This design was run with a modified .lib file in place of the original IHP SG13G2 PDK's. Gate delays, capacitances and power were changed (see the excerpt below), so these are not the results of the original IHP SG13G2. The PDK's .lef, .gds and wire RC files are unchanged.

===== config.mk =====
export PLATFORM = ihp-sg13g2
export DESIGN_NAME = clock_pattern_gen_flat
export DESIGN_NICKNAME = d
export VERILOG_FILES = /design/src/rtl/clock_pattern_gen_pkg.sv /design/src/rtl/clock_pattern_gen_if.sv /design/src/rtl/clock_pattern_gen_bit_sync.sv /design/src/rtl/clock_pattern_gen.sv /design/src/flat_wrapper.sv
export SDC_FILE = /design/constraint.sdc
export NUM_CORES = 1
export LEC_CHECK = 0
export BUFFER_PORTS_ARGS = -buffer_cell sg13g2_buf_4
export CAP_MARGIN = 25
export CELL_PAD_IN_SITES_DETAIL_PLACEMENT = 2
export CELL_PAD_IN_SITES_GLOBAL_PLACEMENT = 2
export CORE_AREA = 18 18 92 95
export DETAILED_ROUTE_END_ITERATION = 6
export DIE_AREA = 0 0 110 113
export HOLD_SLACK_MARGIN = 0.15
export LIB_FILES = /design/modified/sg13g2_stdcell_typ_1p20V_25C.lib
export PLACE_DENSITY = 0.78
export SYNTH_ARGS = -nofsm -noshare
export SYNTH_HDL_FRONTEND = slang
export SYNTH_SLANG_ARGS = --single-unit

===== constraint.sdc =====
create_clock -name i_RCLK -period 0.8 [get_ports i_RCLK]
set_input_delay 0.08 -clock i_RCLK [delete_from_list [all_inputs] [get_ports i_RCLK]]
set_output_delay 0.08 -clock i_RCLK [all_outputs]
set_load 0.01 [all_outputs]

===== src/rtl/clock_pattern_gen_pkg.sv =====
// ============================================================================
// clock_pattern_gen_pkg : shared state type and training-pattern defaults
// Rev 1.0
// ============================================================================
`default_nettype none

package clock_pattern_gen_pkg;

    typedef enum logic [1:0] {
        IDLE   = 2'd0,
        TOGGLE = 2'd1,
        LOW    = 2'd2,
        DONE   = 2'd3
    } clk_pat_state_e;

    // Consumed by both the generator and the far-end detector
    localparam int UCIE_TOGGLE_CYC = 16;
    localparam int UCIE_LOW_CYC    = 8;
    localparam int UCIE_ITERATIONS = 128;

    function automatic int cp_max(input int a, input int b);
        return (a > b) ? a : b;
    endfunction

endpackage

`default_nettype wire


===== src/rtl/clock_pattern_gen_if.sv =====
// ============================================================================
// clock_pattern_gen_if : training handshake and clock-gate control bundle
// Rev 1.0
// ============================================================================
`default_nettype none

interface clock_pattern_gen_if;

    logic i_start_clk_pattern;
    logic i_free_run;
    logic o_clk_en;
    logic o_busy;
    logic o_done;

    modport master (
        output i_start_clk_pattern,
        output i_free_run,
        input  o_clk_en,
        input  o_busy,
        input  o_done
    );

    modport slave (
        input  i_start_clk_pattern,
        input  i_free_run,
        output o_clk_en,
        output o_busy,
        output o_done
    );

endinterface

`default_nettype wire


===== src/rtl/clock_pattern_gen_bit_sync.sv =====
// ============================================================================
// bit_sync : generic multi-flop level synchronizer, async active-low reset
// Rev 1.0
// ============================================================================
`default_nettype none

module bit_sync #(
    parameter int STAGES = 2
) (
    input  wire logic clk_i,
    input  wire logic rst_ni,
    input  wire logic d_i,
    output logic      q_o
);

    logic [STAGES-1:0] sync_q;

    always_ff @(posedge clk_i or negedge rst_ni) begin
        if (!rst_ni) begin
            sync_q <= '0;
        end else begin
            sync_q <= {sync_q[STAGES-2:0], d_i};
        end
    end

    assign q_o = sync_q[STAGES-1];

endmodule

`default_nettype wire


===== src/rtl/clock_pattern_gen.sv =====
// ============================================================================
// clock_pattern_gen : forwarded-clock training pattern generator (TX side)
// Rev 1.0
// ============================================================================
`default_nettype none

module clock_pattern_gen
    import clock_pattern_gen_pkg::*;
#(
    parameter int TOGGLE_CYC = UCIE_TOGGLE_CYC,
    parameter int LOW_CYC    = UCIE_LOW_CYC,
    parameter int ITERATIONS = UCIE_ITERATIONS
) (
    input  wire logic            i_RCLK,
    input  wire logic            i_rst_n,
    clock_pattern_gen_if.slave   pat_if
);

    localparam int PHASE_MAX = cp_max(TOGGLE_CYC, LOW_CYC);
    localparam int PHASE_W   = (PHASE_MAX > 1) ? $clog2(PHASE_MAX) : 1;
    localparam int ITER_W    = (ITERATIONS > 1) ? $clog2(ITERATIONS) : 1;

    localparam logic [PHASE_W-1:0] TOG_LAST  = PHASE_W'(TOGGLE_CYC - 1);
    localparam logic [PHASE_W-1:0] LOW_LAST  = PHASE_W'(LOW_CYC - 1);
    localparam logic [ITER_W-1:0]  ITER_LAST = ITER_W'(ITERATIONS - 1);

    logic                start_s;
    clk_pat_state_e      state_q, state_d;
    logic [PHASE_W-1:0]  phase_q, phase_d;
    logic [ITER_W-1:0]   iter_q,  iter_d;
    logic                clk_en_q, clk_en_d;
    logic                busy_q,   busy_d;
    logic                done_q,   done_d;

    bit_sync #(
        .STAGES (2)
    ) u_start_sync (
        .clk_i  (i_RCLK),
        .rst_ni (i_rst_n),
        .d_i    (pat_if.i_start_clk_pattern),
        .q_o    (start_s)
    );

    always_ff @(posedge i_RCLK or negedge i_rst_n) begin
        if (!i_rst_n) begin
            state_q  <= IDLE;
            phase_q  <= '0;
            iter_q   <= '0;
            clk_en_q <= 1'b0;
            busy_q   <= 1'b0;
            done_q   <= 1'b0;
        end else begin
            state_q  <= state_d;
            phase_q  <= phase_d;
            iter_q   <= iter_d;
            clk_en_q <= clk_en_d;
            busy_q   <= busy_d;
            done_q   <= done_d;
        end
    end

    // Losing the request in TOGGLE/LOW aborts ahead of any phase transition
    always_comb begin
        state_d = state_q;
        phase_d = phase_q;
        iter_d  = iter_q;
        case (state_q)
            IDLE: begin
                if (start_s) begin
                    state_d = TOGGLE;
                    phase_d = '0;
                    iter_d  = '0;
                end
            end
            TOGGLE: begin
                if (!start_s) begin
                    state_d = IDLE;
                    phase_d = '0;
                    iter_d  = '0;
                end else if (phase_q == TOG_LAST) begin
                    state_d = LOW;
                    phase_d = '0;
                end else begin
                    phase_d = phase_q + PHASE_W'(1);
                end
            end
            LOW: begin
                if (!start_s) begin
                    state_d = IDLE;
                    phase_d = '0;
                    iter_d  = '0;
                end else if (phase_q == LOW_LAST) begin
                    phase_d = '0;
                    if (iter_q == ITER_LAST) begin
                        state_d = DONE;
                    end else begin
                        state_d = TOGGLE;
                        iter_d  = iter_q + ITER_W'(1);
                    end
                end else begin
                    phase_d = phase_q + PHASE_W'(1);
                end
            end
            DONE: begin
                if (!start_s) begin
                    state_d = IDLE;
                end
            end
            default: begin
                state_d = IDLE;
            end
        endcase
    end

    // Outputs are decoded from the next state so they land in flops glitch-free
    always_comb begin
        clk_en_d = (state_d == TOGGLE) || ((state_d == IDLE) && pat_if.i_free_run);
        busy_d   = (state_d == TOGGLE) || (state_d == LOW);
        done_d   = (state_d == DONE);
    end

    assign pat_if.o_clk_en = clk_en_q;
    assign pat_if.o_busy   = busy_q;
    assign pat_if.o_done   = done_q;

endmodule

`default_nettype wire


===== src/flat_wrapper.sv =====
// flat-port wrapper written by rule: the top's interface ports become plain ports
module clock_pattern_gen_flat import clock_pattern_gen_pkg::*;
#(
    parameter int TOGGLE_CYC = UCIE_TOGGLE_CYC,
    parameter int LOW_CYC    = UCIE_LOW_CYC,
    parameter int ITERATIONS = UCIE_ITERATIONS
)
  (i_RCLK, i_rst_n, pat_if_i_start_clk_pattern, pat_if_i_free_run, pat_if_o_clk_en, pat_if_o_busy, pat_if_o_done);
  clock_pattern_gen_if pat_if_i ();
  input  wire logic i_RCLK;
  input  wire logic i_rst_n;
  input wire logic [$bits(pat_if_i.i_start_clk_pattern)-1:0] pat_if_i_start_clk_pattern;
  input wire logic [$bits(pat_if_i.i_free_run)-1:0] pat_if_i_free_run;
  output wire logic [$bits(pat_if_i.o_clk_en)-1:0] pat_if_o_clk_en;
  output wire logic [$bits(pat_if_i.o_busy)-1:0] pat_if_o_busy;
  output wire logic [$bits(pat_if_i.o_done)-1:0] pat_if_o_done;
  assign pat_if_i.i_start_clk_pattern = pat_if_i_start_clk_pattern;
  assign pat_if_i.i_free_run = pat_if_i_free_run;
  assign pat_if_o_clk_en = pat_if_i.o_clk_en;
  assign pat_if_o_busy = pat_if_i.o_busy;
  assign pat_if_o_done = pat_if_i.o_done;
  clock_pattern_gen #(.TOGGLE_CYC(TOGGLE_CYC), .LOW_CYC(LOW_CYC), .ITERATIONS(ITERATIONS)) u_core (.i_RCLK(i_RCLK), .i_rst_n(i_rst_n), .pat_if(pat_if_i));
endmodule

===== ihp-sg13g2_excerpts/config.mk =====
# Some lines of ihp-sg13g2/config.mk
# The design's config.mk overrides what is set with ?=.
export DONT_USE_CELLS += \
sg13g2_lgcp_1 \
sg13g2_sighold \
sg13g2_slgcp_1 \
sg13g2_dfrbp_2
export IO_PLACER_V ?= Metal2
export IO_PLACER_H ?= Metal3
export CORE_MARGIN ?= 17.5
export PLACE_DENSITY ?= 0.65
export MIN_ROUTING_LAYER    ?= Metal2
export MAX_ROUTING_LAYER    ?= Metal5

===== ihp-sg13g2_excerpts/tech.lef =====
# Some lines of ihp-sg13g2/lef/sg13g2_tech.lef
LAYER Metal1
  TYPE ROUTING ;
  DIRECTION HORIZONTAL ;
  PITCH 0.42 ;
  WIDTH 0.16 ;
END Metal1
LAYER Metal2
  TYPE ROUTING ;
  DIRECTION VERTICAL ;
  PITCH 0.48 ;
  WIDTH 0.20 ;
END Metal2
LAYER Metal3
  TYPE ROUTING ;
  DIRECTION HORIZONTAL ;
  PITCH 0.42 ;
  WIDTH 0.20 ;
END Metal3
LAYER Metal4
  TYPE ROUTING ;
  DIRECTION VERTICAL ;
  PITCH 0.48 ;
  WIDTH 0.20 ;
END Metal4
LAYER Metal5
  TYPE ROUTING ;
  DIRECTION HORIZONTAL ;
  PITCH 0.42 ;
  WIDTH 0.20 ;
END Metal5
# Some lines of ihp-sg13g2/lef/sg13g2_stdcell.lef
SITE CoreSite
  CLASS CORE ;
  SIZE 0.48 BY 3.78 ;
END CoreSite

===== ihp-sg13g2_excerpts/setRC.tcl =====
# Some lines of ihp-sg13g2/setRC.tcl
# kohm/um and pF/um, for estimates until the routed wires are extracted.
set_layer_rc -layer Metal2 -resistance 2.53519E-03 -capacitance 1.69121E-04
set_layer_rc -layer Metal3 -resistance 1.54329E-03 -capacitance 1.82832E-04
set_layer_rc -layer Metal4 -resistance 6.31424E-04 -capacitance 1.66454E-04
set_layer_rc -layer Metal5 -resistance 6.84051E-04 -capacitance 8.57431E-05
set_wire_rc -signal -resistance 2.07259E-03 -capacitance 1.73072E-04
set_wire_rc -clock -resistance 2.48603E-03 -capacitance 1.44812E-04

===== ihp-sg13g2_excerpts/modified/cells.lib =====
/* modified .lib: these are not the original PDK's values */
/* An excerpt, not the whole library; the values are the modified ones that the flow read. It holds,
   for a selection of cell families, the type with the most instances after synthesis of run 1. It
   also covers part of the worst setup path after synthesis of run 1. Some of that path's arcs have
   their delay table, with only the index points near the path's slews and loads. The other tables
   are samples, cut to their first index points. Everything else is left out. */
/* /design/modified/sg13g2_stdcell_typ_1p20V_25C.lib (modified) */
library (sg13g2_stdcell_typ_1p20V_25C) {
  delay_model : table_lookup;
  capacitive_load_unit (1,pf);
  leakage_power_unit : "1pW";
  time_unit : "1ns";
  voltage_unit : "1V";
  nom_voltage : 1.2;
  power_lut_template (POWER_7x7ds1) {
    variable_1 : input_transition_time;
    variable_2 : total_output_net_capacitance;
  }
  lu_table_template (TIMING_DELAY_7x7ds1) {
    variable_1 : input_net_transition;
    variable_2 : total_output_net_capacitance;
  }
  power_lut_template (passive_POWER_7x1ds1) {
    variable_1 : input_transition_time;
  }
  cell (sg13g2_a21oi_1) {
    area : 9.072;
    cell_leakage_power : 167.136;
    pin (Y) {
      direction : "output";
      function : "!((A1*A2)+B1)";
      max_capacitance : 0.3;
      timing () {
        related_pin : "A2";
        timing_sense : negative_unate;
        timing_type : combinational;
        cell_fall (TIMING_DELAY_7x7ds1) {
          index_1 ("0.0186, 0.0966, 0.174");
          index_2 ("0.001, 0.0234, 0.039");
          values ( \
            "0.0244868, 0.0774161, 0.113262", \
            "0.0406141, 0.0983265, 0.134469", \
            "0.0512153, 0.116437, 0.154035" \
          );
        }
      }
      internal_power () {
        related_pin : "B1";
        rise_power (POWER_7x7ds1) {
          index_1 ("0.0186, 0.0966, 0.174");
          index_2 ("0.001, 0.0234, 0.039");
          values ( \
            "0.00196225, 0.00235377, 0.00231765", \
            "0.00191024, 0.00213601, 0.00217803", \
            "0.00204499, 0.00206903, 0.00212109" \
          );
        }
      }
    }
    pin (A1) {
      direction : "input";
      capacitance : 0.00271253;
    }
    pin (A2) {
      direction : "input";
      capacitance : 0.00274454;
    }
    pin (B1) {
      direction : "input";
      capacitance : 0.00259046;
    }
  }
  cell (sg13g2_and3_1) {
    area : 12.7008;
    cell_leakage_power : 134.929;
    pin (X) {
      direction : "output";
      function : "(A*B*C)";
      max_capacitance : 0.3;
      timing () {
        related_pin : "B";
        timing_sense : positive_unate;
        timing_type : combinational;
        cell_rise (TIMING_DELAY_7x7ds1) {
          index_1 ("0.0186, 0.0966");
          index_2 ("0.001, 0.0234");
          values ( \
            "0.0812659, 0.143149", \
            "0.10642, 0.168895" \
          );
        }
      }
    }
    pin (A) {
      direction : "input";
      capacitance : 0.00228215;
    }
    pin (B) {
      direction : "input";
      capacitance : 0.00226297;
    }
    pin (C) {
      direction : "input";
      capacitance : 0.00227023;
    }
  }
  cell (sg13g2_buf_2) {
    area : 9.072;
    cell_leakage_power : 323.15;
    pin (X) {
      direction : "output";
      function : "A";
      max_capacitance : 0.6;
      timing () {
        related_pin : "A";
        timing_sense : positive_unate;
        timing_type : combinational;
        cell_rise (TIMING_DELAY_7x7ds1) {
          index_1 ("0.0186, 0.0966, 0.174");
          index_2 ("0.001, 0.0468");
          values ( \
            "0.0375658, 0.0845553", \
            "0.0626506, 0.110364", \
            "0.0788811, 0.127587" \
          );
        }
      }
    }
    pin (A) {
      direction : "input";
      capacitance : 0.00261926;
    }
  }
  cell (sg13g2_dfrbpq_1) {
    area : 48.9888;
    cell_leakage_power : 454.359;
    pin (Q) {
      direction : "output";
      function : "IQ";
      max_capacitance : 0.3;
      timing () {
        related_pin : "CLK";
        timing_sense : non_unate;
        timing_type : rising_edge;
        cell_rise (TIMING_DELAY_7x7ds1) {
          index_1 ("0.0186, 0.0966");
          index_2 ("0.001, 0.0234, 0.039");
          values ( \
            "0.0797191, 0.112994, 0.135085", \
            "0.0988803, 0.132448, 0.154598" \
          );
        }
      }
    }
    pin (CLK) {
      direction : "input";
      capacitance : 0.00312974;
      internal_power () {
        rise_power (passive_POWER_7x1ds1) {
          index_1 ("0.0186, 0.0966");
          values ( \
            "0.0106049, 0.0102341" \
          );
        }
      }
    }
    pin (D) {
      direction : "input";
      capacitance : 0.00160417;
    }
    pin (RESET_B) {
      direction : "input";
      capacitance : 0.00574793;
    }
    ff (IQ,IQN) {
      clear : "RESET_B'";
      clocked_on : "CLK";
      next_state : "D";
    }
  }
  cell (sg13g2_inv_1) {
    area : 5.4432;
    cell_leakage_power : 124.116;
    pin (Y) {
      direction : "output";
      function : "!(A)";
      max_capacitance : 0.3;
      timing () {
        related_pin : "A";
        timing_sense : negative_unate;
        timing_type : combinational;
        cell_rise (TIMING_DELAY_7x7ds1) {
          index_1 ("0.0186, 0.0966");
          index_2 ("0.001, 0.0234");
          values ( \
            "0.0129558, 0.053485", \
            "0.025095, 0.0802488" \
          );
        }
      }
    }
    pin (A) {
      direction : "input";
      capacitance : 0.0030395;
    }
  }
  cell (sg13g2_nand2_1) {
    area : 7.2576;
    cell_leakage_power : 91.8075;
    pin (Y) {
      direction : "output";
      function : "!(A*B)";
      max_capacitance : 0.3;
      timing () {
        related_pin : "A";
        timing_sense : negative_unate;
        timing_type : combinational;
        cell_rise (TIMING_DELAY_7x7ds1) {
          index_1 ("0.0186, 0.0966");
          index_2 ("0.001, 0.0234, 0.039");
          values ( \
            "0.0124949, 0.0477732, 0.0715528", \
            "0.0240381, 0.0712321, 0.0958601" \
          );
        }
      }
    }
    pin (A) {
      direction : "input";
      capacitance : 0.00334768;
    }
    pin (B) {
      direction : "input";
      capacitance : 0.00345462;
    }
  }
  cell (sg13g2_nor2_1) {
    area : 7.2576;
    cell_leakage_power : 116.922;
    pin (Y) {
      direction : "output";
      function : "!(A+B)";
      max_capacitance : 0.3;
    }
    pin (A) {
      direction : "input";
      capacitance : 0.00325353;
    }
    pin (B) {
      direction : "input";
      capacitance : 0.00312339;
    }
  }
  cell (sg13g2_nor4_1) {
    area : 10.8864;
    pin (Y) {
      direction : "output";
      function : "!(A+B+C+D)";
      max_capacitance : 0.3;
      timing () {
        related_pin : "C";
        timing_sense : negative_unate;
        timing_type : combinational;
        cell_rise (TIMING_DELAY_7x7ds1) {
          index_1 ("0.0186, 0.0966, 0.174");
          index_2 ("0.001, 0.0234, 0.039");
          values ( \
            "0.0507683, 0.189565, 0.284887", \
            "0.0632143, 0.203001, 0.298654", \
            "0.0720444, 0.215731, 0.311458" \
          );
        }
      }
    }
    pin (A) {
      direction : "input";
      capacitance : 0.00319582;
    }
    pin (B) {
      direction : "input";
      capacitance : 0.00321321;
    }
    pin (C) {
      direction : "input";
      capacitance : 0.00318039;
    }
    pin (D) {
      direction : "input";
      capacitance : 0.00303087;
    }
  }
  cell (sg13g2_o21ai_1) {
    area : 9.072;
    cell_leakage_power : 229.218;
    pin (Y) {
      direction : "output";
      function : "!((A1+A2)*B1)";
      max_capacitance : 0.3;
      timing () {
        related_pin : "A2";
        timing_sense : negative_unate;
        timing_type : combinational;
        cell_fall (TIMING_DELAY_7x7ds1) {
          index_1 ("0.0186, 0.0966");
          index_2 ("0.001, 0.0234");
          values ( \
            "0.0239867, 0.0815405", \
            "0.038165, 0.102932" \
          );
        }
      }
      internal_power () {
        related_pin : "B1";
        rise_power (POWER_7x7ds1) {
          index_1 ("0.0186, 0.0966, 0.174");
          index_2 ("0.001, 0.0234");
          values ( \
            "0.00205411, 0.00267701", \
            "0.00186809, 0.00239073", \
            "0.00204793, 0.00221528" \
          );
        }
      }
    }
    pin (A1) {
      direction : "input";
      capacitance : 0.00394471;
    }
    pin (A2) {
      direction : "input";
      capacitance : 0.0039085;
    }
    pin (B1) {
      direction : "input";
      capacitance : 0.00375527;
    }
  }
  cell (sg13g2_or2_2) {
    area : 10.8864;
    cell_leakage_power : 168.119;
    pin (X) {
      direction : "output";
      function : "(A+B)";
      max_capacitance : 0.6;
      timing () {
        related_pin : "A";
        timing_sense : positive_unate;
        timing_type : combinational;
        cell_rise (TIMING_DELAY_7x7ds1) {
          index_1 ("0.0186, 0.0966");
          index_2 ("0.001, 0.0468");
          values ( \
            "0.041278, 0.0856759", \
            "0.0670356, 0.11191" \
          );
        }
      }
    }
    pin (A) {
      direction : "input";
      capacitance : 0.00257889;
    }
    pin (B) {
      direction : "input";
      capacitance : 0.00239781;
    }
  }
  cell (sg13g2_xor2_1) {
    area : 14.5152;
    cell_leakage_power : 177.424;
    pin (X) {
      direction : "output";
      function : "(A^B)";
      max_capacitance : 0.3;
      timing () {
        related_pin : "A";
        timing_sense : non_unate;
        timing_type : combinational;
        cell_rise (TIMING_DELAY_7x7ds1) {
          index_1 ("0.0186, 0.0966");
          index_2 ("0.001, 0.0234");
          values ( \
            "0.0405211, 0.13156", \
            "0.0602643, 0.154399" \
          );
        }
      }
    }
    pin (A) {
      direction : "input";
      capacitance : 0.00746885;
    }
    pin (B) {
      direction : "input";
      capacitance : 0.00667629;
    }
  }
}

The following results are with the modified .lib, not the original.
Word-level counts from Yosys, hierarchy flattened

Cells that the tools add are included.

Bits in registers: 18
Bits of input ports: 4
Output and inout bits: 3
Logic and storage cells: 50

Add/sub/neg operators: 2
Eq/ne operators: 13
Muxes and demuxes: 20
Reduce and logical (&&, ||, !) cells: 8

Operator list:

| operator                                                        | count |
|---|---|
| 7-bit 2-to-1 mux                                                | 5 |
| 7-bit case mux with 3 select lines                              | 1 |
| 4-bit 2-to-1 mux                                                | 5 |
| 2-bit 2-to-1 mux                                                | 7 |
| 4-bit case mux with 3 select lines                              | 1 |
| 2-bit == test, second input constant                            | 4 |
| 2-bit case mux with 4 select lines                              | 1 |
| 7-bit by 1-bit adder with 7-bit output, second input constant   | 1 |
| 7-bit == test, second input constant                            | 1 |
| 5-bit AND reduction                                             | 1 |
| 4-bit by 1-bit adder with 4-bit output, second input constant   | 1 |
| 2-bit by 1-bit == test with 1-bit output, second input constant | 2 |
| 4-bit by 3-bit == test with 1-bit output, second input constant | 1 |
| 4-bit == test, second input constant                            | 1 |
| 2-bit logical NOT                                               | 2 |
| 2-bit != test, second input constant                            | 2 |
| 3-bit by 2-bit != test with 1-bit output, second input constant | 1 |
| 3-bit != test, second input constant                            | 1 |
| 3-bit nonzero test                                              | 1 |
| 1-bit logical OR                                                | 2 |
| 2-bit AND reduction                                             | 1 |
| 1-bit logical AND                                               | 1 |

Depth between registers and ports, before layout

Gate-level depths: netlist of run 1.

Depth in word-level cells: 8
Depth in mapped cells: 5
Depth with buffers taken out: 4

By module

A second synthesis of run 1 with hierarchy kept.

Cell total of the unflattened synthesis: 125
Area, all modules: 1908.5 sq um

By module, submodules not included:

| module            | times used | cells each | area an instance (sq um) | seq. area each (sq um) |
|---|---|---|---|---|
| clock_pattern_gen | 1          | 123        | 1810.5                   | 783.8 |
| bit_sync          | 1          | 2          | 98.0                     | 98.0 |

Least setup slack after synthesis of run 1

OpenSTA, ideal clock, no wires.

Path kind: register -> register
From: register u_core.phase_q[0]
To: register u_core.iter_q[1]
Setup time: 60 ps
Arrival time: 434 ps
Data required time: 740 ps
Setup slack: 307 ps
Stages on the path, launching flop included: 6
Path buffers: 1
Clock period less this slack: 493 ps
Path through: dfrbpq_1 > and3_1 > buf_2 > a21oi_1 > nor4_1 > o21ai_1

Longest elaborated chain between the ends: 3

RTL lines:

| item                                                      | RTL line                | RTL |
|---|---|---|
| start, declared                                           | clock_pattern_gen.sv:29 | `logic [PHASE_W-1:0] phase_q, phase_d;` |
| start signal, assigned                                    | clock_pattern_gen.sv:54 | `phase_q <= phase_d;` |
| 4-bit by 3-bit == test with 1-bit output                  | clock_pattern_gen.sv:92 | `end else if (phase_q == LOW_LAST) begin` |
| 3-bit by 2-bit != test with 1-bit output (no source line) | n/a                     |  |
| 5-bit AND reduction (no source line)                      | n/a                     |  |
| end signal, assigned                                      | clock_pattern_gen.sv:55 | `iter_q <= iter_d;` |
| end, declared                                             | clock_pattern_gen.sv:30 | `logic [ITER_W-1:0] iter_q, iter_d;` |

No other way between the ends.
A chain may end at the register's enable or synchronous reset.

Final worst setup path of run 1

From: register u_core.phase_q[0]
To: register u_core.iter_q[5]

Same word-level chain as after synthesis.

Use of the excerpt's cells after synthesis of run 1

Instances and area:

| cell             | count | area of all instances (sq um) |
|---|---|---|
| dfrbpq_1         | 18    | 881.8 |
| o21ai_1          | 15    | 136.1 |
| inv_1            | 12    | 65.3 |
| a21oi_1          | 10    | 90.7 |
| nand2_1          | 9     | 65.3 |
| nor2_1           | 8     | 58.1 |
| buf_2            | 4     | 36.3 |
| nor4_1           | 3     | 32.7 |
| and3_1           | 2     | 25.4 |
| xor2_1           | 1     | 14.5 |
| or2_2            | 1     | 10.9 |
| other types (15) | 35    | 406.4 |
| total            | 118   | 1823.4 |

Slew, load and delay along the worst setup path after synthesis of run 1

OpenSTA, ideal clock, no wires.

Path kind: register -> register
Clock arrival at the launching flip-flop: 0.0000 ns

Arc by arc:

| cell     | pins     | transitions  | slew at the input (ns) | fanout | output load (pF) | cell delay (ns) | arrival at the output (ns) |
|---|---|---|---|---|---|---|---|
| dfrbpq_1 | CLK -> Q | rise -> rise | 0.0000                 | 8      | 0.0268           | 0.1132          | 0.1132 |
| and3_1   | B -> X   | rise -> rise | 0.0596                 | 1      | 0.0027           | 0.0991          | 0.2123 |
| buf_2    | A -> X   | rise -> rise | 0.0258                 | 5      | 0.0177           | 0.0571          | 0.2694 |
| a21oi_1  | A2 -> Y  | rise -> fall | 0.0320                 | 3      | 0.0121           | 0.0539          | 0.3233 |
| nor4_1   | C -> Y   | fall -> rise | 0.0509                 | 1      | 0.0041           | 0.0754          | 0.3986 |
| o21ai_1  | A2 -> Y  | rise -> fall | 0.0695                 | 1      | 0.0016           | 0.0349          | 0.4336 |

Arrival time: 0.4336 ns
Data required time: 0.7402 ns
Setup slack: 0.3066 ns

The following results are with the modified .lib, not the original.
==> impl_metrics.csv, run 1 <==
group,metric,value,unit
run_status,status,"complete, no violations",
floorplanning,core-area,5550,um2
min_path,hp-start,"u_core.iter_q[3]$_DFFE_PN0P_",
grt,grt_overflow_total,0,
grt,track_usage,4.61,%
setup_path,required,0.86,ns
logic_synthesis,seq_area_frac_synth,48.4,%
sta,finalMaxSlewViolations,0,
final_layout,multiInputGateArea,840,um2
min_path,hp-class,"reg2reg",
route,first_pass_iters,4,
sta,period_minus_slack,0.633,ns
setup_path,crit_path_start_kind,"flip-flop",
grt,first_global_vias,945,
clock_tree,htreeDepth,2,
logic_synthesis,synth_area,1820,um2
floorplanning,n_tap_cell,0,
clock_tree,clockRootBuffer,"buf_4",
route,drt-initial-drc-count,62,
place,gp_congestion,0.436,
setup_path,critical_path.max_fanout,8,
floorplanning,die_w,110,um
setup_path,worstSetupStartpoint,"u_core.phase_q[0]$_DFFE_PN0P_",
sta,slew_headroom,91.9,%
sta,setup-violations-final,0,
setup_path,critPathArrivalTime,0.70,ns
grt,use_metal4,0,%
route,drc_errors,0,
grt,grt_busiest_layer,"Metal2",
setup_path,rrSetupSlack,0.17,ns
final_layout,final_core_util,37.2,%
clock_tree,cts_resized,0,
grt,grt_max_degree,9,
setup_path,end_kind,"flip-flop",
setup_path,worstSetupPathType,"reg2reg",
setup_path,rr_worst_depth,4,
place,dp_cells,126,
sta,fin_skew,0.00596,ns
clock_tree,cts_tree,"done",
floorplanning,start_util,32.8,%
route,routedWlPerCell,27.2,um
route,viasPerCell,6.41,
job,maxCapViolCount,0,
route,final_antenna_net_count,0,
clock_tree,holdBufCountCts,4,
sta,tightestPinTransition,0.202,ns
final_layout,design_area,2070,um2
logic_synthesis,ys_ff_latch,18,
sta,finalSetupTns,0,ns
clock_tree,cts_buffers,5,
clock_tree,postCtsSetupRepairBufs,0,
logic_synthesis,avgSynthCellArea,15.5,um2
floorplanning,num_io_pins,7,
grt,antenna_found_initial,0,
sta,drv_fanout,0,
final_layout,stdcell_count,137,
final_layout,diodes,0,
sta,hold-worst-slack,0.157,ns
grt,use_metal3,5.61,%
floorplanning,fp.dieH,113,um
sta,finalHoldViolations,0,
sta,rsz0062_at_grt,"false",
power,vdd_ir_drop_max,3720,uV
final_layout,n_fill_cell,389,
clock_tree,clkTransAtPathRegs,0.03,ns
setup_path,r2r-start,"u_core.phase_q[0]$_DFFE_PN0P_",
grt,metal2_usage,14.2,%
floorplanning,dieArea,12400,um2
route,num_vias,878,
logic_synthesis,syn_inst,118,
final_layout,area_growth,13.3,%
min_path,min_path_cells,2,
final_layout,regArea,882,um2
power,p_leak,242,nW
sta,fmax,1580,MHz
floorplanning,rows,20,
final_layout,nNetsFinal,141,
sta,min_period_over_period,79.1,%
place,portBuffers,6,
logic_synthesis,syn_nets,122,
place,dp_hpwl,2750,um
clock_tree,worstSkewPairLatency,0.13,ns
logic_synthesis,synth.distinct_cells,26,
grt,grt_pass1_wl,6010,um
power,p_per_area,869,nW/um2
clock_tree,cts.sinks,18,
route,drt-total-wl,3730,um
logic_synthesis,yosys_warnings,1,
clock_tree,cts_max_path_buffers,2,
final_layout,drive_gt1_share,12.4,%
place,placed_area,1920,um2
[cell usage in the layout, fill, tap and decap left out]
master | netlist | routed
nor3_1 | 1 | 1
buf_4 | 0 | 11
a22oi_1 | 2 | 2
nor2_1 | 8 | 8
nand2b_1 | 4 | 4
nor3_2 | 3 | 3
dfrbpq_1 | 18 | 18
and2_1 | 2 | 2
nor2b_1 | 2 | 2
dlygate4sd3_1 | 0 | 4
o21ai_1 | 15 | 15
and3_1 | 2 | 2
nand3b_1 | 2 | 2
inv_1 | 12 | 14
or2_1 | 1 | 1
nor4_2 | 1 | 1
a221oi_1 | 2 | 2
and4_1 | 1 | 1
buf_1 | 0 | 6
or2_2 | 1 | 1
nor2b_2 | 1 | 1
xor2_1 | 1 | 1
a21oi_1 | 10 | 10
a21o_1 | 4 | 4
nand4_1 | 5 | 5
nand3_1 | 4 | 4
nor4_1 | 3 | 3
nand2_1 | 9 | 9
[cell type report]
cell class	instances	share of cell area [%]
flip-flops and latches	18	42.7
multi-input cells	84	40.6
repair buffers	16	9.48
clock buffers	5	3.51
inverters	12	3.16
clock inverters	2	0.527
[flip-flops by register name, summed over array words and instances, names as in the netlist]
register and count:
u_core.iter_q 7, u_core.pat_if.o_busy 1, u_core.state_q 2, u_core.pat_if.o_done 1, u_core.u_start_sync.sync_q 2, u_core.phase_q 4
u_core.pat_if.o_clk_en 1
[worst max-delay path: stages (launching register included)]
cell and delay, ns:
dfrbpq_1 0.13, and3_1 0.17, a21oi_1 0.08, nor4_1 0.13
o21ai_1 0.06
[metrics by stage]
stage                     power [mW]  setup slack, ns
after global placement          1.30            0.228
final                           1.80            0.167
after global routing            1.86            0.119
after CTS                       1.81            0.174
after floorplan                 1.26            0.307
after detailed placement        1.30            0.211
[path summary, 6_finish.rpt]
kind,to
max,u_core.iter_q[5]$_DFFE_PN0P_
min,u_core.iter_q[3]$_DFFE_PN0P_
min reg2reg,u_core.iter_q[3]$_DFFE_PN0P_
max in group asynchronous,u_core.pat_if.o_clk_en$_DFF_PN0_
max reg2reg,u_core.iter_q[5]$_DFFE_PN0P_
min in group asynchronous,u_core.u_start_sync.sync_q[1]$_DFF_PN0_
[cells in the mapped netlist]
| cell | number | area, um2 |
|---|---|---|
| dfrbpq_1 | 18 | 882 |
| o21ai_1 | 15 | 136 |
| inv_1 | 12 | 65.3 |
| a21oi_1 | 10 | 90.7 |
| nand2_1 | 9 | 65.3 |
| nor2_1 | 8 | 58.1 |
| nand4_1 | 5 | 54.4 |
| a21o_1 | 4 | 50.8 |
| buf_2 | 4 | 36.3 |
| nand2b_1 | 4 | 36.3 |
| nand3_1 | 4 | 36.3 |
| nor3_2 | 3 | 49.0 |
| nor4_1 | 3 | 32.7 |
| a221oi_1 | 2 | 29.0 |
| a22oi_1 | 2 | 21.7 |
| and2_1 | 2 | 18.1 |
| and3_1 | 2 | 25.4 |
| nand3b_1 | 2 | 25.4 |
| nor2b_1 | 2 | 18.1 |
| and4_1 | 1 | 14.5 |
| nor2b_2 | 1 | 12.7 |
| nor3_1 | 1 | 9.07 |
| nor4_2 | 1 | 21.8 |
| or2_1 | 1 | 9.07 |
| or2_2 | 1 | 10.9 |
| xor2_1 | 1 | 14.5 |
[power by group]
part,switching [mW],internal [mW]
Clock,0.246,0.243
Sequential,0.0170,1.18
Combinational,0.0504,0.0585
[per-layer routing]
layer	routed length (um)	share of wire, %
Metal4	31	0.83
Metal5	0	0
Metal3	1300	35
Metal2	2400	64
[cells by family after synthesis]
group                     Yosys count  synth area share, %
DFF                                18                 48.4
buffers and inverters              16                 5.57
AOI/OAI and AO/OA                  33                 18.0
and+or+nand+nor                    50                 27.3
xor gates and xnor gates            1                0.796
Power figures use the tool's default switching activity.
==> run 2: changes to the inputs <==
--- a/config.mk
+++ b/config.mk
@@ -9,12 +9,12 @@
 export CAP_MARGIN = 25
 export CELL_PAD_IN_SITES_DETAIL_PLACEMENT = 2
 export CELL_PAD_IN_SITES_GLOBAL_PLACEMENT = 2
-export CORE_AREA = 18 18 92 95
+export CORE_AREA = 18 18 88 91
 export DETAILED_ROUTE_END_ITERATION = 6
-export DIE_AREA = 0 0 110 113
+export DIE_AREA = 0 0 106 109
 export HOLD_SLACK_MARGIN = 0.15
 export LIB_FILES = /design/modified/sg13g2_stdcell_typ_1p20V_25C.lib
-export PLACE_DENSITY = 0.78
+export PLACE_DENSITY = 0.82
 export SYNTH_ARGS = -nofsm -noshare
 export SYNTH_HDL_FRONTEND = slang
 export SYNTH_SLANG_ARGS = --single-unit
The following results are with the modified .lib, not the original.
==> run 2 against run 1 <==
Compared with the run above: global-route usage up 0.49 points; final area grew 0.44%; sequential cell count stayed put; largest power group unchanged; via count grew 2.8%; first-iteration DRC count is 8.1% lower; sequential share of layout area decreased by 0.19 points; register-to-register slack improved by 0.02 ns.
==> impl_metrics.csv, run 2 (synthesis results as in run 1) <==
group,metric,value,unit
power,switching_share,16.5,%
floorplanning,rows,19,
place,preCtsSetupSlack,0.211,ns
place,portBuffers,6,
grt,antenna_found_initial,0,
floorplanning,start_util,36.5,%
sta,fmax,1640,MHz
job,maxCapViolCount,0,
route,viasPerCell,6.54,
final_layout,area_growth,13.8,%
final_layout,regMostFlops,"u_core.iter_q",
floorplanning,dieArea,11600,um2
final_layout,largest_reg_flops,7,
route,num_vias,903,
final_layout,stdcell_count,138,
final_layout,final_common_cell,"dfrbpq_1",
sta,finalMaxSlewViolations,0,
final_layout,nNetsFinal,142,
grt,track_usage,5.09,%
final_layout,design_area,2080,um2
power,p_per_area,856,nW/um2
route,drt-initial-drc-count,57,
place,dp_cells,127,
sta,fin_skew,0.00197,ns
route,routedWlPerCell,27.8,um
route,wl_metal3,1250,um
final_layout,largest_registers,"u_core.iter_q x7, u_core.phase_q x4",
setup_path,end_kind,"flip-flop",
final_layout,diodes,0,
final_layout,drive_gt1_share,13.0,%
clock_tree,clkTransAtPathRegs,0.03,ns
min_path,hp-class,"reg2reg",
setup_path,required,0.86,ns
final_layout,layout_common_cells,"18 x dfrbpq_1, 15 x o21ai_1, 14 x inv_1",
route,first_pass_iters,4,
power,seqPwrFrac,67.5,%
floorplanning,die_w,106,um
sta,min_period_over_period,76.2,%
power,power.switching,293,uW
power,comb_power_share,6.1,%
power,p_leak,205,nW
grt,grt_pass1_wl,6410,um
power,total_power,1.78,mW
clock_tree,worstSkewPairLatency,0.12,ns
floorplanning,num_io_pins,7,
grt,grt_overflow_total,0,
grt,grt_max_degree,9,
sta,finalSetupTns,0,ns
sta,setup-violations-final,0,
setup_path,worstSetupPathType,"reg2reg",
power,internal-power,1.48,mW
grt,first_global_vias,990,
setup_path,critical_path.max_fanout,5,
route,wl_metal2,2530,um
place,gp_congestion,0.436,
clock_tree,clockRootBuffer,"buf_4",
sta,drv_fanout,0,
sta,hold-worst-slack,0.158,ns
clock_tree,cts_buffers,5,
place,dp_hpwl,2930,um
sta,finalHoldViolations,0,
clock_tree,cts_max_path_buffers,2,
floorplanning,fp.dieH,109,um
route,drt-total-wl,3830,um
final_layout,final_core_util,41.5,%
place,placed_area,1930,um2
clock_tree,htreeDepth,2,
clock_tree,cts_tree,"done",
route,drc_errors,0,
sta,worst_slack,0.191,ns
sta,period_minus_slack,0.609,ns
run_status,status,"complete, no violations",
setup_path,crit_path_start_kind,"flip-flop",
power,p_clk_share,26.3,%
floorplanning,n_tap_cell,0,
sta,tightestPinTransition,0.201,ns
setup_path,critPathArrivalTime,0.67,ns
route,wl_metal4,51,um
clock_tree,cts.sinks,18,
route,final_antenna_net_count,0,
sta,rsz0062_at_grt,"false",
power,vdd_ir_drop_max,6190,uV
floorplanning,core-area,5000,um2
sta,slew_headroom,92.0,%
## run 2: cell count changes in the layout (fill, tap and decap cells not counted), sizes merged
cell / change
buf: +1
## run 2: worst paths after layout
| kind | from | to | slack [ns] | cells past startpoint |
|---|---|---|---|---|
| worst max-delay path | u_core.state_q[1]$_DFF_PN0_ | u_core.phase_q[2]$_DFFE_PN0P_ | 0.19 | 5 |
| worst min-delay path | u_core.iter_q[3]$_DFFE_PN0P_ | u_core.iter_q[3]$_DFFE_PN0P_ | 0.16 | 2 |
| worst max register to register | u_core.state_q[1]$_DFF_PN0_ | u_core.phase_q[2]$_DFFE_PN0P_ | 0.19 | 5 |
| worst min register to register | u_core.iter_q[3]$_DFFE_PN0P_ | u_core.iter_q[3]$_DFFE_PN0P_ | 0.16 | 2 |
| max in group asynchronous | i_rst_n | u_core.pat_if.o_clk_en$_DFF_PN0_ | 0.29 | 3 |
| min in group asynchronous | i_rst_n | u_core.u_start_sync.sync_q[1]$_DFF_PN0_ | 0.32 | 2 |
## run 2: area by class of cell
type,instances,area (um2)
sequential,18,882
inverter,12,65.3
clock inverter,2,10.9
timing repair buffer,17,205
multi-input combinational,84,840
fill,345,2920
clock buffer,5,72.6
## run 2: routing by layer
layer   GRT usage [%]  vias up  part of all wire [%]
Metal5              0        -                     0
Metal4              0        0                   1.3
Metal3           6.25       13                    33
Metal2           15.1      421                    66
Metal1              -      469                     -
## run 2: power by group through the flow
| stage | sequential [mW] | clock [mW] | combinational [mW] |
|---|---|---|---|
| floorplan | 1.20 | 0 | 0.0575 |
| global placement | 1.21 | 0 | 0.0931 |
| finish | 1.20 | 0.468 | 0.109 |
| CTS | 1.20 | 0.482 | 0.109 |
| detailed placement | 1.21 | 0 | 0.0963 |
| global route | 1.20 | 0.526 | 0.118 |
## run 2: timing repair
| action | in CTS | in global routing |
|---|---|---|
| endpoints found under the hold margin | 7 | 0 |
| resized for setup | 0 | 0 |
| setup buffers | 0 | 0 |
| hold buffers | 4 | 0 |
## run 2: worst max-delay path, stage by stage (launching register included)
cell      delay [ns]
dfrbpq_1        0.11
buf_1           0.09
xor2_1          0.17
nand4_1         0.09
a21o_1          0.07
o21ai_1         0.02
==> run 3: changes to the inputs <==
--- a/config.mk
+++ b/config.mk
@@ -5,16 +5,17 @@
 export SDC_FILE = /design/constraint.sdc
 export NUM_CORES = 1
 export LEC_CHECK = 0
+export ABC_AREA = 1
 export BUFFER_PORTS_ARGS = -buffer_cell sg13g2_buf_4
 export CAP_MARGIN = 25
 export CELL_PAD_IN_SITES_DETAIL_PLACEMENT = 2
 export CELL_PAD_IN_SITES_GLOBAL_PLACEMENT = 2
-export CORE_AREA = 18 18 88 91
+export CORE_AREA = 18 18 85 88
 export DETAILED_ROUTE_END_ITERATION = 6
-export DIE_AREA = 0 0 106 109
+export DIE_AREA = 0 0 103 106
 export HOLD_SLACK_MARGIN = 0.15
 export LIB_FILES = /design/modified/sg13g2_stdcell_typ_1p20V_25C.lib
-export PLACE_DENSITY = 0.82
+export PLACE_DENSITY = 0.83
 export SYNTH_ARGS = -nofsm -noshare
 export SYNTH_HDL_FRONTEND = slang
 export SYNTH_SLANG_ARGS = --single-unit
The following results are with the modified .lib, not the original.
==> run 3 against run 2 <==
Compared with the run above: clock-buffer cell count unchanged; final cell count down 7.2%; sequential cell count unchanged; first-iteration DRC count down 60%; critical path type unchanged.
==> impl_metrics.csv, run 3 <==
group,metric,value,unit
run_status,status,"complete, no violations",
floorplanning,die_w,103,um
min_path,hp-class,"reg2reg",
clock_tree,postCtsSetupRepairBufs,0,
clock_tree,cts_buffers,5,
clock_tree,clkTransAtPathRegs,0.04,ns
final_layout,nNetsFinal,132,
power,p_per_area,943,nW/um2
clock_tree,clockRootBuffer,"buf_2",
final_layout,diodes,0,
grt,grt_max_degree,9,
setup_path,crit_family,"simple AND/OR/NAND/NOR gates",
setup_path,slowest_delay,0.13,ns
grt,track_usage,4.41,%
setup_path,required,0.87,ns
logic_synthesis,synth_area_leaders,"dfrbpq_1 54%, nor2_1 13%, nor3_1 5.5%",
sta,fin_skew,0.00385,ns
logic_synthesis,yosysMostFrequentCell,"nor2_1",
sta,fmax,1660,MHz
route,viasPerCell,5.74,
floorplanning,num_io_pins,7,
route,final_antenna_net_count,0,
logic_synthesis,yosysTopAreaCellShare,53.7,%
final_layout,final_core_util,41.1,%
job,maxCapViolCount,0,
route,first_pass_iters,3,
logic_synthesis,avgSynthCellArea,15.1,um2
route,routedWlPerCell,22.6,um
route,drc_errors,0,
sta,drv_fanout,0,
grt,first_global_vias,796,
sta,tightestPinTransition,0.176,ns
logic_synthesis,syn_inst,109,
floorplanning,dieArea,10900,um2
setup_path,worstSetupPathType,"reg2reg",
setup_path,worstSetupStartpoint,"u_core.iter_q[0]$_DFFE_PN0P_",
setup_path,critPathArrivalTime,0.67,ns
place,dp_hpwl,2220,um
setup_path,end_kind,"flip-flop",
grt,antenna_found_initial,0,
floorplanning,rows,18,
power,vdd_ir_drop_max,5800,uV
clock_tree,htreeDepth,2,
logic_synthesis,syn_nets,113,
route,drt-initial-drc-count,23,
floorplanning,n_tap_cell,0,
setup_path,crit_top_cell,"nor2_1",
logic_synthesis,synthFlopType,"dfrbpq_1",
final_layout,area_growth,13.6,%
route,num_vias,735,
setup_path,crit_path_start_kind,"flip-flop",
sta,finalSetupTns,0,ns
logic_synthesis,yosysTopAreaCell,"dfrbpq_1",
clock_tree,cts.sinks,18,
sta,rsz0062_at_grt,"false",
sta,finalHoldViolations,0,
setup_path,rrSetupSlack,0.20,ns
route,drt-total-wl,2900,um
min_path,hp-start,"u_core.phase_q[1]$_DFFE_PN0P_",
logic_synthesis,ys_ff_latch,18,
final_layout,regMostFlops,"u_core.iter_q",
sta,setup-violations-final,0,
floorplanning,fp.dieH,106,um
setup_path,path_cells,"nand2_2 > nor3_2 > nand4_1 > a21oi_2 > nor2b_2 > nor2_1 > nor2_1",
logic_synthesis,synth_area,1640,um2
place,gp_congestion,0.466,
setup_path,critical_path.max_fanout,8,
floorplanning,start_util,36.2,%
floorplanning,core-area,4540,um2
logic_synthesis,synth.distinct_cells,20,
final_layout,drive_gt1_share,17.2,%
grt,grt_overflow_total,0,
logic_synthesis,synth_common_cells,"29 x nor2_1, 18 x dfrbpq_1, 12 x nand2_1",
sta,slew_headroom,93.0,%
setup_path,r2r-start,"u_core.iter_q[0]$_DFFE_PN0P_",
logic_synthesis,yosys_warnings,1,
final_layout,largest_registers,"u_core.iter_q x7, u_core.phase_q x4",
setup_path,crit_buf_inv,0,
power,p_leak,187,nW
sta,finalMaxSlewViolations,0,
sta,min_period_over_period,75.4,%
clock_tree,worstSkewPairLatency,0.13,ns
grt,grt_pass1_wl,4900,um
place,portBuffers,6,
setup_path,crit_path_top_delay_cell,"dfrbpq_1",
logic_synthesis,seq_area_frac_synth,53.7,%
final_layout,final_common_cell,"nor2_1",
sta,period_minus_slack,0.603,ns
clock_tree,cts_tree,"done",
final_layout,layout_common_cells,"29 x nor2_1, 18 x dfrbpq_1, 12 x inv_1, 12 x nand2_1, 10 x nor3_1",
final_layout,largest_reg_flops,7,
clock_tree,cts_max_path_buffers,2,
[run 3: changes by cell type in the layout (fill, tap and decap cells not counted), moves of 5 or more]
| cell | change |
|---|---|
| nor2_1 | +21 |
| o21ai_1 | -11 |
| nor3_1 | +9 |
| buf_4 | -5 |
[run 3: cells by family after synthesis]
family | share of synthesized area [%]
compound gates | 6.41
flops | 53.7
buf+inv | 5.30
xor+xnor | 0.884
simple gates | 33.7
[run 3: what timing repair did]
action	in CTS	in global routing
endpoints found under the hold margin	7	0
hold buffers	4	0
gates resized for setup	0	0
[run 3: where the power goes]
| group | internal (mW) | total (mW) | switching [mW] |
|---|---|---|---|
| logic | 0.0816 | 0.159 | 0.0771 |
| registers | 1.22 | 1.25 | 0.0301 |
| clock network | 0.136 | 0.355 | 0.219 |
[run 3: worst paths after layout]
path | depth (start not counted) | to
max | 7 | u_core.iter_q[0]$_DFFE_PN0P_
max in group asynchronous | 3 | u_core.iter_q[5]$_DFFE_PN0P_
min | 2 | u_core.phase_q[1]$_DFFE_PN0P_
min reg2reg | 2 | u_core.phase_q[1]$_DFFE_PN0P_
max reg2reg | 7 | u_core.iter_q[0]$_DFFE_PN0P_
min in group asynchronous | 2 | u_core.u_start_sync.sync_q[0]$_DFF_PN0_
[run 3: per-stage QoR]
step	power [mW]	std cells	setup WS [ns]	area, um2	hold WS, ns
finish	1.76	128	0.197	1870	0.158
global route	1.84	128	0.110	1870	0.161
CTS	1.78	128	0.184	1870	0.157
detailed placement	1.41	117	0.187	1740	0.0940
global placement	1.40	117	0.224	1740	0.0956
floorplan	1.35	109	0.285	1640	0.0927
[run 3: area by class of cell]
| type | instances | area [um2] |
|---|---|---|
| Clock buffer | 5 | 45.4 |
| Timing Repair Buffer | 12 | 167 |
| Inverter | 13 | 87.1 |
| Sequential cell | 18 | 882 |
| Fill cell | 314 | 2670 |
| Clock inverter | 2 | 10.9 |
| Multi-Input combinational cell | 78 | 673 |
[run 3: worst reg2reg max path, delay by kind of cell, from the launching register on]
family	cells	stage delay (ns)
and+or+nand+nor	6	0.33
DFF	1	0.13
AOI/OAI and AO/OA	1	0.11
[run 3: metal layers]
metal	wire [um]	track usage, %	up-vias
Metal2	1720	12.6	331
Metal3	1160	6.10	5
Metal1	-	-	399
Metal4	13	0	0
Metal5	0	0	-
